--- config.mk ---
export PLATFORM = ihp-sg13g2
export DESIGN_NAME = mem_sequencer
export DESIGN_NICKNAME = d
export VERILOG_FILES = /design/src/rtl/mem_seq_pkg.sv /design/src/rtl/mem_sequencer_lane_steer.sv /design/src/rtl/mem_sequencer.sv
export SDC_FILE = /design/constraint.sdc
export NUM_CORES = 1
export LEC_CHECK = 0
export ABC_AREA = 1
export BUFFER_PORTS_ARGS = -buffer_cell sg13g2_buf_4
export CAP_MARGIN = 20
export CORE_AREA = 25 25 211 158
export CTS_CLUSTER_SIZE = 4
export DETAILED_ROUTE_END_ITERATION = 6
export DIE_AREA = 0 0 236 183
export HOLD_SLACK_MARGIN = 0.15
export PLACE_DENSITY = 0.95
export REMOVE_ABC_BUFFERS = 1
export SETUP_SLACK_MARGIN = 0.3
export SYNTH_ARGS = -nofsm -noshare
export SYNTH_HDL_FRONTEND = slang
export SYNTH_SLANG_ARGS = --single-unit
--- constraint.sdc ---
create_clock -name i_clk -period 5.8 [get_ports i_clk]
set_input_delay 1.74 -clock i_clk [delete_from_list [all_inputs] [get_ports i_clk]]
set_output_delay 1.74 -clock i_clk [all_outputs]
set_load 0.005 [all_outputs]
--- src/rtl/mem_seq_pkg.sv ---
// Shared types and constants for the multi-cycle memory sequencer.
package mem_seq_pkg;

  typedef enum logic [2:0] {
    ST_FETCH,
    ST_EXEC,
    ST_DATA,
    ST_COMMIT,
    ST_HALT
  } state_t;

  localparam logic [1:0] CAUSE_NONE     = 2'b00;
  localparam logic [1:0] CAUSE_MISALIGN = 2'b01;
  localparam logic [1:0] CAUSE_TIMEOUT  = 2'b10;

  localparam logic [1:0] MSIZE_BYTE = 2'b01;
  localparam logic [1:0] MSIZE_HALF = 2'b10;
  localparam logic [1:0] MSIZE_WORD = 2'b11;

  localparam logic [31:0] NOP_INST = 32'h0000_0013;

endpackage

--- src/rtl/mem_sequencer_lane_steer.sv ---
// Byte-lane steering: store strobes/replication, load right-shift, alignment check.
module lane_steer
  import mem_seq_pkg::*;
(
  input  logic [1:0]  i_memsize,
  input  logic [1:0]  i_offset,
  input  logic [31:0] i_wdata,
  input  logic [31:0] i_rdata,
  output logic [3:0]  o_wstrb,
  output logic [31:0] o_mwdata,
  output logic [31:0] o_rdata,
  output logic        o_misaligned
);

  always_comb begin
    o_wstrb      = '0;
    o_mwdata     = '0;
    o_misaligned = 1'b0;
    case (i_memsize)
      MSIZE_BYTE: begin
        o_wstrb  = 4'b0001 << i_offset;
        o_mwdata = {4{i_wdata[7:0]}};
      end
      MSIZE_HALF: begin
        o_wstrb      = 4'b0011 << i_offset;
        o_mwdata     = {2{i_wdata[15:0]}};
        o_misaligned = i_offset[0];
      end
      // size 00 is not a legal encoding; treat it as a full word
      default: begin
        o_wstrb      = '1;
        o_mwdata     = i_wdata;
        o_misaligned = |i_offset;
      end
    endcase
    o_rdata = i_rdata >> {i_offset, 3'b000};
  end

endmodule

--- src/rtl/mem_sequencer.sv ---
// Multi-cycle sequencer placing a single-cycle RV32 core in front of one shared memory port.
module mem_sequencer
  import mem_seq_pkg::*;
#(
  parameter int unsigned TIMEOUT  = 255,
  parameter logic [31:0] RESET_PC = 32'h0000_0000
) (
  input  logic        i_clk,
  input  logic        i_rst_n,
  input  logic [31:0] i_pc,
  input  logic        i_load,
  input  logic        i_write,
  input  logic [31:0] i_addr,
  input  logic [31:0] i_wdata,
  input  logic [1:0]  i_memsize,
  input  logic        i_halt_req,
  output logic [31:0] o_inst,
  output logic [31:0] o_rdata,
  output logic        o_cpu_en,
  output logic        o_req,
  output logic        o_we,
  output logic [31:0] o_maddr,
  output logic [31:0] o_mwdata,
  output logic [3:0]  o_wstrb,
  input  logic        i_ack,
  input  logic [31:0] i_rdata,
  output logic        o_halted,
  output logic        o_fault,
  output logic [1:0]  o_fault_cause,
  output logic [31:0] o_retired
);

  state_t      r_state, w_next;
  logic        r_boot;
  logic        r_fault;
  logic [1:0]  r_cause;
  logic [31:0] r_inst, r_rdata, r_retired, r_tcnt;

  logic        w_req, w_set_fault, w_timeout, w_access, w_mis;
  logic [1:0]  w_cause;
  logic [3:0]  w_wstrb;
  logic [31:0] w_mwdata, w_rdata_sh;

  lane_steer u_lane_steer (
    .i_memsize    (i_memsize),
    .i_offset     (i_addr[1:0]),
    .i_wdata      (i_wdata),
    .i_rdata      (i_rdata),
    .o_wstrb      (w_wstrb),
    .o_mwdata     (w_mwdata),
    .o_rdata      (w_rdata_sh),
    .o_misaligned (w_mis)
  );

  assign w_access  = i_load | i_write;
  assign w_timeout = (TIMEOUT != 0) && (r_tcnt == TIMEOUT - 1);

  always_comb begin
    w_next      = r_state;
    w_req       = 1'b0;
    w_set_fault = 1'b0;
    w_cause     = CAUSE_NONE;
    case (r_state)
      ST_FETCH: begin
        if (i_pc[1:0] != 2'b00) begin
          w_set_fault = 1'b1;
          w_cause     = CAUSE_MISALIGN;
          w_next      = ST_HALT;
        end else if (!r_boot) begin
          // request is suppressed only in the first cycle after reset
          w_req = 1'b1;
          if (i_ack) begin
            w_next = ST_EXEC;
          end else if (w_timeout) begin
            w_set_fault = 1'b1;
            w_cause     = CAUSE_TIMEOUT;
            w_next      = ST_HALT;
          end
        end
      end
      ST_EXEC: begin
        if (w_access) begin
          if (w_mis) begin
            w_set_fault = 1'b1;
            w_cause     = CAUSE_MISALIGN;
            w_next      = ST_HALT;
          end else begin
            w_next = ST_DATA;
          end
        end else begin
          w_next = ST_COMMIT;
        end
      end
      ST_DATA: begin
        w_req = 1'b1;
        if (i_ack) begin
          w_next = ST_COMMIT;
        end else if (w_timeout) begin
          w_set_fault = 1'b1;
          w_cause     = CAUSE_TIMEOUT;
          w_next      = ST_HALT;
        end
      end
      ST_COMMIT: w_next = i_halt_req ? ST_HALT : ST_FETCH;
      ST_HALT:   if (!i_halt_req && !r_fault) w_next = ST_FETCH;
      default:   w_next = ST_FETCH;
    endcase
  end

  always_ff @(posedge i_clk or negedge i_rst_n) begin
    if (!i_rst_n) begin
      r_state   <= ST_FETCH;
      r_boot    <= 1'b1;
      r_fault   <= 1'b0;
      r_cause   <= CAUSE_NONE;
      r_inst    <= NOP_INST;
      r_rdata   <= '0;
      r_retired <= '0;
      r_tcnt    <= '0;
    end else begin
      r_state <= w_next;
      r_boot  <= 1'b0;
      if (w_set_fault) begin
        r_fault <= 1'b1;
        r_cause <= w_cause;
      end
      r_tcnt <= (w_req && !i_ack) ? r_tcnt + 32'd1 : '0;
      if (r_state == ST_FETCH && w_req && i_ack) r_inst <= i_rdata;
      if (r_state == ST_DATA && i_ack && !i_write) r_rdata <= w_rdata_sh;
      // counted on entry so the count already includes the instruction during its commit strobe
      if (w_next == ST_COMMIT) r_retired <= r_retired + 32'd1;
      if (r_state == ST_FETCH && r_boot) assert (i_pc == RESET_PC);
    end
  end

  assign o_req         = w_req;
  assign o_we          = w_req && (r_state == ST_DATA) && i_write;
  assign o_maddr       = !w_req ? '0 :
                         (r_state == ST_DATA) ? {i_addr[31:2], 2'b00} : {i_pc[31:2], 2'b00};
  assign o_wstrb       = o_we ? w_wstrb : '0;
  assign o_mwdata      = o_we ? w_mwdata : '0;
  assign o_cpu_en      = (r_state == ST_COMMIT);
  assign o_halted      = (r_state == ST_HALT);
  assign o_fault       = r_fault;
  assign o_fault_cause = r_cause;
  assign o_inst        = r_inst;
  assign o_rdata       = r_rdata;
  assign o_retired     = r_retired;

endmodule

==> results of run 1 <==
-- worst paths after layout --
kind | slack [ps] | cells past startpoint | to
max reg2reg | 3060 | 21 | o_retired[22]$_DFFE_PN0P_
min in group asynchronous | 1580 | 1 | o_inst[27]$_DFFE_PN0P_
max in group asynchronous | 3180 | 6 | o_fault$_DFFE_PN0P_
min reg2reg | 280 | 1 | o_retired[31]$_DFFE_PN0P_
min | 280 | 1 | o_retired[31]$_DFFE_PN0P_
max | 1060 | 10 | o_mwdata[29]
-- synthesized netlist by cell type (2+ instances only) --
cell type    n  area share (%)
o21ai_1     87             6.2
nand3_1     27             1.9
nor2_2       4            0.34
nor4_1       6            0.51
nand2b_1     4            0.28
a221oi_1    15             1.7
dfrbpq_1   135              52
mux2_1      16             2.3
xnor2_1     14             1.6
a21o_1       2            0.20
nor2b_1     10            0.71
nor4_2       2            0.34
nand2_2      8            0.68
inv_1      123             5.2
nor3_1      37             2.6
xor2_1      11             1.2
nand2_1    128             7.3
a22oi_1      3            0.25
buf_1       43             2.4
nor3_2       6            0.76
nand4_1      9            0.76
nor2_1      92             5.2
or2_1        3            0.21
a21oi_1     70             5.0
-- cells by family after synthesis --
| family | after synthesis | synth area share, % |
|---|---|---|
| AND/OR/NAND/NOR | 341 | 22.1 |
| buffers and inverters | 168 | 7.79 |
| flip-flops | 135 | 51.6 |
| XOR/XNOR | 25 | 2.83 |
| AO/OA/AOI/OAI | 177 | 13.3 |
| multiplexers | 16 | 2.27 |
| other | 2 | 0.113 |
-- power by group through the flow --
stage / registers (mW) / clock network (mW) / logic, mW
final: 1.62 / 1.16 / 0.559
after global routing: 1.64 / 1.21 / 0.605
after CTS: 1.62 / 1.16 / 0.563
after detailed placement: 1.63 / 0 / 0.556
after global placement: 1.63 / 0 / 0.536
after floorplan: 1.60 / 0 / 0.147
-- sequential cells by signal (all words and copies together) (netlist names) --
register and count:
o_fault 1, r_boot 1, o_rdata 32, o_retired 32, r_tcnt 32, o_inst 32
o_fault_cause 2, r_state 3
-- cell type report --
cell class	instances	share of cell area, %
Sequential cell	135	34.8
Multi-Input combinational cell	559	27.2
Timing Repair Buffer	383	26.2
Clock buffer	49	7.91
Inverter	124	3.56
Clock inverter	7	0.200
Tie cell	3	0.114
-- metrics by stage --
step                      hold WS [ps]  util (%)
final                              280      79.9
after global routing               293      79.9
after CTS                          282      79.9
after detailed placement           274      73.4
after global placement             274      73.4
after floorplan                    268         -
-- worst register-to-register path: stages, from the launching register on --
cell and delay, ps:
dfrbpq_1 190, inv_1 50, nor3_1 110, buf_1 190, buf_1 200, nand2_2 80
nand2_2 100, nand3_1 170, nor2b_2 110, nand2_2 100, nor2_2 100, nand2_1 110
nor2_2 110, nand2b_2 90, nor2_2 80, nand2_1 90, nor2_1 130, nand2_2 110
nor3_2 140, and2_1 160, nand2_1 90, xnor2_1 100
-- routing by layer --
layer   vias up  track usage, %  routed length (µm)
Metal1     3705               -                   -
Metal2     3490            28.3               19200
Metal3      265            19.7               18300
Metal4        4           0.232                1370
Metal5        -               0                  10
==> impl_results.md, run 1 <==
- Placed instance area: approximately 0.017 mm²
- Die span in y: 183 µm
- Critical Path, Cell by Cell: buf_4 > inv_1 > nand2_1 > inv_1 > nor2_1 > buf_1 > buf_1 > a221oi_1 > nor2_1 > buf_4
- Vias in the first global route: 7462
- DRC Markers: 0
- Area occupied by registers: 0.00661 mm²
- Combinational group share of total power: 16.7%
- RSZ-0062 raised after global routing: false
- Most frequent cells in the layout: 304 x buf_4, 135 x dfrbpq_1, 130 x inv_1
- Ys flop type: dfrbpq_1
- Clk_skew: 14.3 ps
- Area growth syn-to-layout: 48.5%
- HP Class: reg2reg
- DP Worst Slack: 1060 ps
- First-pass GRT wire length: 57500 µm
- Flop pwr share: 48.6%
- Crit path max-delay family: buffers and inverters
- Slew HR: between 80% and 90%
- Drt wl/cell: 30.9 µm
- Clk sink count: 135
- Failing checks: max-fanout violations
- Row count: 34
- Outcome: finished with violations
- Post-route cell area: 0.0190 mm²
- Pwr dens: 176 mW/mm²
- Vias per inst: 5.92
- Clock-pin slew on the worst setup and hold paths: 20 ps
- Tap cells: 0
- Drt first pass iters: 5
- Final hold vios: 0
- Clock tree from TritonCTS: done
- Final setup margin: 1060 ps
- Multi-input logic area: between 0.005 and 0.006 mm²
- P_int: 2.68 mW
- Worst vdd ir: between 4000 and 5000 µV
- Critical path launch point type: primary input
- Clock Latency Late Sink: 370 ps
- Cts hold-fix bufs: 0
- Htree depth: 5
- R2R Path Start: r_state[1]$_DFF_PN0_
- Net switching power: 0.665 mW
- FILL cells: ~880
- Clk pwr share: 34.7%
- Commonest non-fill, non-tap cell in the layout: buf_4
- Layout Cells excl Fill: 1260
- CP Buf/Inv Count: 6
- Pins Over Slew Limit: 0
- Crit path launch: i_memsize[0]
- #FFs+latches synth: 135
- WL final: 38900 µm
- DRT iter0 DRCs: 482
- Antenna-violating nets left: 0
- Highest-delay cell along the critical path: nor2_1
- Post-synthesis instance total: 864
- Chip Width: about 240 µm
- Boundary pin count: ~310
- Fin nets: 1391
- Sequential-to-total area share from yosys stat: about 52%
- Minimum clock period: approximately 4700 ps
- Gpl congestion: around 0.64
- Startpoint of the worst hold path: o_retired[31]$_DFFE_PN0P_
- Leakage: 493 nW
- Switch share: 19.9%
- Placed cell count: 1204
- Global route overflow: 0
- Core Box Area: between 0.02 and 0.025 mm²
- Clock root buffer: buf_8
- Antenna violations before repair: 0
- Cell variety after synth: 33
- Fmax: 211 MHz
- Max clock buf depth: 3
- Input/output buffers: 304
- Critical path class: in2out
- Synthesized area per cell: 14.8 µm²
- Share of cells above drive strength 1: 29.8%
- Setup Viol. Count Final: 0
- Post-Route Setup TNS: 0 ps
- CTS resizes: 0
- DP HPWL: 31500 µm
- Pins over their fanout limit: 1
- Die Area: 0.0432 mm²
- Syn Std Cell Area: around 0.013 mm²
- Ys Warns: 1
- WP data arrival: 3000 ps
- Setup Fix Bufs, Post-CTS: 0
- Total number of vias: between 7000 and 8000
- Pwr Total: roughly 3.3 mW
- Worst path required time: slightly above 4000 ps
- Tcrit/Tclk final: 81.7%
- Worst path max stage delay: roughly 270 ps
- CP max FO: 8
- Worst-Margin Slew: roughly 470 ps
- N_diodes: 0
- Largest net degree at the start of global routing: 17
- GRT Util Overall: 11.8%
- CTS Buf Count: 49
- Crit path capture type: output pin
- Max Cap Violations: 0
- Initial core utilization: 53.8%
Power figures use the tool's default switching activity.
==> run 2: changes to the inputs <==
Settings changed: CORE_AREA 25 25 211 158 to 25 25 226 169, DIE_AREA 0 0 236 183 to 0 0 251 194, PLACE_DENSITY 0.95 to 0.87.
Clock period 5.8 ns to 3.9 ns, I/O delays scaled along.
==> impl_results.md, run 2 (same netlist as run 1, synthesis figures left out) <==
- Outcome: finished with violations
- Pins Over Slew Limit: 0 (unchanged)
- WL Metal4: 1200 µm (-13%)
- CTS resizes: 0 (unchanged)
- Worst path max stage delay: 240 ps (-30 ps)
- Setup Viol. Count Final: 0 (unchanged)
- Placed instance area: 0.0175 mm² (unchanged)
- Share of cells above drive strength 1: 29.8% (unchanged)
- Fin nets: 1391 (unchanged)
- Antenna-violating nets left: 0 (unchanged)
- Input/output buffers: 304 (unchanged)
- WL final: 37700 µm (-3.1%)
- Hold Path Stages: 2 (+1)
- Minimum clock period: 3370 ps
- Clock-pin slew on the worst setup and hold paths: 20 ps (about the same)
- WP data arrival: 2200 ps (-800 ps)
- Largest net degree at the start of global routing: 17 (unchanged)
- DP Worst Slack: 536 ps (-526 ps)
- Final setup margin: 533 ps (-530 ps)
- Fmax: 297 MHz
- DRT iter0 DRCs: 429 (-11%)
- Tcrit/Tclk final: 86.3%
- Critical path launch point type: primary input
- Tap cells: 0 (unchanged)
- DRT Metal2 WL: 18400 µm (-4.3%)
- Metal3 WL post-DR: 18100 µm (-0.98%)
- Row count: 37 (+8.8%)
- Boundary pin count: 307 (unchanged)
- Failing checks: max-fanout violations
- Vias per inst: 5.73 (-3.3%)
- Clock root buffer: buf_8
- DP HPWL: 31100 µm (-1.2%)
- DRC Markers: 0 (unchanged)
- Setup Fix Bufs, Post-CTS: 0 (unchanged)
- Area growth syn-to-layout: 48.5% (unchanged)
- Critical Path, Cell by Cell: buf_4 > inv_1 > nand2_1 > inv_1 > nor2_1 > buf_1 > buf_1 > a221oi_1 > nor2_1 > buf_4
- Pins over their fanout limit: 1 (unchanged)
- Core Box Area: 0.0280 mm² (+18%)
- Final hold vios: 0 (unchanged)
- N_diodes: 0 (unchanged)
- HP Class: reg2reg
- Commonest non-fill, non-tap cell in the layout: buf_4
- Clock Latency Late Sink: 360 ps (about the same)
- Worst-Margin Slew: 432 ps (-33.7 ps)
- FF-to-FF path depth: 19 (-9.5%)
- Post-route cell area: 0.0190 mm² (unchanged)
- GRT Util Overall: 10.0% (-1.8 points)
- Highest-delay cell along the critical path: nor2_1
- Clock tree from TritonCTS: done
- Chip Width: 251 µm (+6.4%)
- Cts hold-fix bufs: 0 (unchanged)
- Total number of vias: 7216 (-3.3%)
- Drt first pass iters: 5 (unchanged)
- Htree depth: 5 (unchanged)
- Layout Cells excl Fill: 1260 (unchanged)
- Slew HR: 82.8% (+1.3 points)
- Global route overflow: 0 (unchanged)
- Initial core utilization: 45.8% (-8.0 points)
- Leakage: 732 nW (+48%)
- Pwr dens: 260 mW/mm² (+48%)
- Antenna violations before repair: 0 (unchanged)
- Placed cell count: 1204 (unchanged)
- Critical path class: in2out
- Crit path capture type: output pin
- Pwr Total: 4.95 mW (+48%)
- Vias in the first global route: 7446 (-0.21%)
- RSZ-0062 raised after global routing: false
- Worst vdd ir: 6780 µV (+43%)
- Die Area: 0.0487 mm² (+13%)
- Core Util, Final: 68.0% (-12 points)
- Most frequent cells in the layout: 304 x buf_4, 135 x dfrbpq_1, 130 x inv_1
- Die span in y: 194 µm (+6.0%)
- Worst path required time: 2730 ps (-1330 ps)
- First-pass GRT wire length: 55100 µm (-4.3%)
- CP max FO: 8 (unchanged)
- Clk_skew: 6.37 ps (-7.95 ps)
- CTS Buf Count: 49 (unchanged)
- Gpl congestion: 0.649 (+1.8%)
- Max clock buf depth: 3 (unchanged)
- Clk sink count: 135 (unchanged)
- Drt wl/cell: 29.9 µm (-3.1%)
- Max Cap Violations: 0 (unchanged)
-- run 2: cell counts in the layout (fill, tap and decap cells not counted) --
Identical to the previous run, type by type.
-- run 2: power by group --
part           switching (mW)  internal [mW]
combinational           0.339          0.480
sequential              0.131           2.28
clock                   0.505           1.22
total                   0.975           3.98
-- run 2: path summary, 6_finish.rpt --
path / from / endpoint / slack, ps
max reg2reg: r_state[0]$_DFF_PN0_ / o_retired[22]$_DFFE_PN0P_ / 1300
min: o_inst[4]$_DFFE_PN1P_ / o_inst[4]$_DFFE_PN1P_ / 290
max: i_memsize[0] / o_mwdata[31] / 530
min in group asynchronous: i_rst_n / o_inst[11]$_DFFE_PN0P_ / 1030
min reg2reg: o_inst[4]$_DFFE_PN1P_ / o_inst[4]$_DFFE_PN1P_ / 290
max in group asynchronous: i_rst_n / o_rdata[0]$_DFFE_PN0P_ / 2080
-- run 2: area by class of cell --
| cell class | count | area [µm²] |
|---|---|---|
| fill | 1320 | 8970 |
| multi-input combinational | 559 | 5180 |
| tie | 3 | 21.8 |
| timing repair buffer | 383 | 4990 |
| clock inverter | 7 | 38.1 |
| clock buffer | 49 | 1500 |
| inverter | 124 | 677 |
| sequential | 135 | 6610 |
-- run 2: worst max-delay path, delay by kind of cell --
kind,cells,cell delay [ps]
AO/OA/AOI/OAI,1,80
AND/OR/NAND/NOR,3,350
buffers and inverters,6,590
-- run 2: routing by layer --
metal / global-route usage [%] / up-vias / share of wire (%)
Metal1: - / 3714 / -
Metal2: 23.3 / 3320 / 49
Metal3: 17.1 / 182 / 48
Metal4: 0.355 / 0 / 3.2
Metal5: 0 / - / 0
-- run 2: metrics by stage --
step | hold WS [ps] | setup TNS (ps)
final | 287 | 0
after global routing | 302 | 0
after CTS | 289 | 0
after detailed placement | 281 | 0
after global placement | 279 | 0
after floorplan | 268 | -4640
==> run 3: changes to the inputs <==
==> constraint.sdc (replaced) <==
create_clock -name i_clk -period 3.9 [get_ports i_clk]
set_input_delay 0.39 -clock i_clk [delete_from_list [all_inputs] [get_ports i_clk]]
set_output_delay 0.39 -clock i_clk [all_outputs]
set_load 0.005 [all_outputs]
==> impl_results.md, run 3 (same netlist as run 1, synthesis figures left out) <==
- Outcome: finished with violations
- Failing checks: max-fanout violations
- Vias in the first global route: 7273 (-2.3%)
- Row count: 37 (unchanged)
- Setup Viol. Count Final: 0 (unchanged)
- Worst path required time: 4150 ps (+1420 ps)
- Largest net degree at the start of global routing: 17 (unchanged)
- DRT iter0 DRCs: 400 (-6.8%)
- HP Class: in2reg
- Crit path capture type: register
- Drt wl/cell: 29.7 µm (-0.96%)
- Tap cells: 0 (unchanged)
- Fin nets: 1387 (-0.29%)
- Clk_skew: 9.98 ps (+3.61 ps)
- Initial core utilization: 45.8% (unchanged)
- Tcrit/Tclk final: 67.5% (-19 points)
- Die span in y: 194 µm (unchanged)
- Global route overflow: 0 (unchanged)
- Input/output buffers: 304 (unchanged)
- Die Area: 0.0487 mm² (unchanged)
- WP data arrival: 2880 ps (+680 ps)
- DP HPWL: 30700 µm (-1.4%)
- CP max FO: 8 (unchanged)
- Pwr Total: 4.94 mW (-0.25%)
- Slew HR: 81.2% (-1.6 points)
- DP Worst Slack: 1350 ps (+812 ps)
- Critical path class: reg2reg
- Minimum clock period: 2630 ps (-733 ps)
- Cts hold-fix bufs: 0 (unchanged)
- Max clock buf depth: 3 (unchanged)
- DRT Metal2 WL: 18500 µm (+0.70%)
- First-pass GRT wire length: 54000 µm (-1.9%)
- Worst-Margin Slew: 472 ps (+40.0 ps)
- Critical Path, Cell by Cell: inv_1 > nor3_1 > nand2_2 > nand2_2 > nand3_1 > nor2b_2 > nand2_2 > nor2_2 > nand2_1 > nor2_2 > nand2b_2 > nor2_2 > nand2_1 > nor2_1 > nand2_2 > nor3_2 > and2_1 > nand2_1 > xnor2_1
- Drt first pass iters: 4 (-1)
- Antenna violations before repair: 0 (unchanged)
- Fmax: 380 MHz (+28%)
- CP Buf/Inv Count: 1 (-5)
- Clk sink count: 135 (unchanged)
- Max Cap Violations: 0 (unchanged)
- Highest-delay cell along the critical path: nor3_1
- Final setup margin: 1270 ps (+733 ps)
- Core Util, Final: 67.9% (-0.078 points)
- Share of cells above drive strength 1: 30.0% (+0.17 points)
- GRT Util Overall: 9.88% (-0.12 points)
- Clock root buffer: buf_8
- RSZ-0062 raised after global routing: false
- Worst vdd ir: 2950 µV (-57%)
- Post-Route Setup TNS: 0 ps (unchanged)
- Worst path most repeated cell: nand2_2
- Critical path launch point type: register
- Pwr dens: 260 mW/mm² (-0.14%)
- Antenna-violating nets left: 0 (unchanged)
- Pins over their fanout limit: 1 (unchanged)
- Vias per inst: 5.62 (-1.9%)
- FILL cells: 1337 (+1.3%)
- WL Metal4: 643 µm (-46%)
- Clock Latency Late Sink: 370 ps (about the same)
- CTS resizes: 0 (unchanged)
- DRC Markers: 0 (unchanged)
- Worst path max stage delay: 380 ps (+140 ps)
- Crit path max-delay family: simple AND/OR/NAND/NOR gates
- WL final: 37200 µm (-1.3%)
- Boundary pin count: 307 (unchanged)
- CTS Buf Count: 49 (unchanged)
- Leakage: 732 nW (about the same)
- Chip Width: 251 µm (unchanged)
- Most frequent cells in the layout: 305 x buf_4, 135 x dfrbpq_1, 130 x inv_1
- N_diodes: 0 (unchanged)
- Clock-pin slew on the worst setup and hold paths: 30 ps (about the same)
- Pins Over Slew Limit: 0 (unchanged)
- Commonest non-fill, non-tap cell in the layout: buf_4
- Core Box Area: 0.0280 mm² (unchanged)
- Clock tree from TritonCTS: done
- Area growth syn-to-layout: 48.3%
- Final hold vios: 0 (unchanged)
- Setup Fix Bufs, Post-CTS: 0 (unchanged)
- Metal3 WL post-DR: 18000 µm (-0.38%)
- Total number of vias: 7060 (-2.2%)
- Gpl congestion: 0.657 (+1.2%)
- Htree depth: 5 (unchanged)
[run 3: cell types whose count changed in the layout (fill, tap and decap cells not counted), sizes merged]
| cell | change |
|---|---|
| buf | -4 |
[run 3: cell type report]
class                           instances  area [µm²]  area share (%)
Clock inverter                          7        38.1           0.201
Clock buffer                           49        1500            7.92
Sequential cell                       135        6610            34.8
Inverter                              124         677            3.56
Tie cell                                3        21.8           0.115
Timing Repair Buffer                  379        4960            26.1
Multi-Input combinational cell        559        5180            27.3
[run 3: per-stage QoR]
step | cell area [µm²] | hold WS [ps] | cells
final | 19000 | 182 | 1256
after global routing | 19000 | 151 | 1256
after CTS | 19000 | 172 | 1256
after detailed placement | 17500 | 274 | 1200
after global placement | 17500 | 275 | 1200
after floorplan | 12500 | 268 | 821
[run 3: path summary, 6_finish.rpt]
check / cells past startpoint / slack (ps) / from / to
max in group asynchronous: 6 / 2550 / i_rst_n / r_tcnt[17]$_DFF_PN0_
max reg2reg: 19 / 1270 / r_state[1]$_DFF_PN0_ / o_retired[22]$_DFFE_PN0P_
max: 19 / 1270 / r_state[1]$_DFF_PN0_ / o_retired[22]$_DFFE_PN0P_
min: 2 / 180 / i_rdata[1] / o_inst[1]$_DFFE_PN1P_
min in group asynchronous: 1 / 240 / i_rst_n / o_inst[19]$_DFFE_PN0P_
min reg2reg: 1 / 280 / o_retired[31]$_DFFE_PN0P_ / o_retired[31]$_DFFE_PN0P_
[run 3: where the power goes]
group	internal (mW)	total, mW	switching, mW
clock network	1.22	1.71	0.494
logic	0.479	0.816	0.337
registers	2.28	2.41	0.132
total	3.98	4.94	0.963
[run 3: worst register-to-register path, stage delays in order, from the launching register on]
cell      delay [ps]
dfrbpq_1         190
inv_1             60
nor3_1           380
nand2_2          130
nand2_2          130
nand3_1          180
nor2b_2          110
nand2_2          100
nor2_2           100
nand2_1          120
nor2_2           110
nand2b_2          90
nor2_2            80
nand2_1           90
nor2_1           130
nand2_2          100
nor3_2           120
and2_1           140
nand2_1           60
xnor2_1           90
[run 3: routing by layer]
layer	part of all wire, %	vias to the layer above	track usage [%]
Metal3	48	124	17.3
Metal2	50	3236	22.7
Metal1	-	3696	-
Metal4	1.7	4	0.0727
Metal5	0.032	-	0
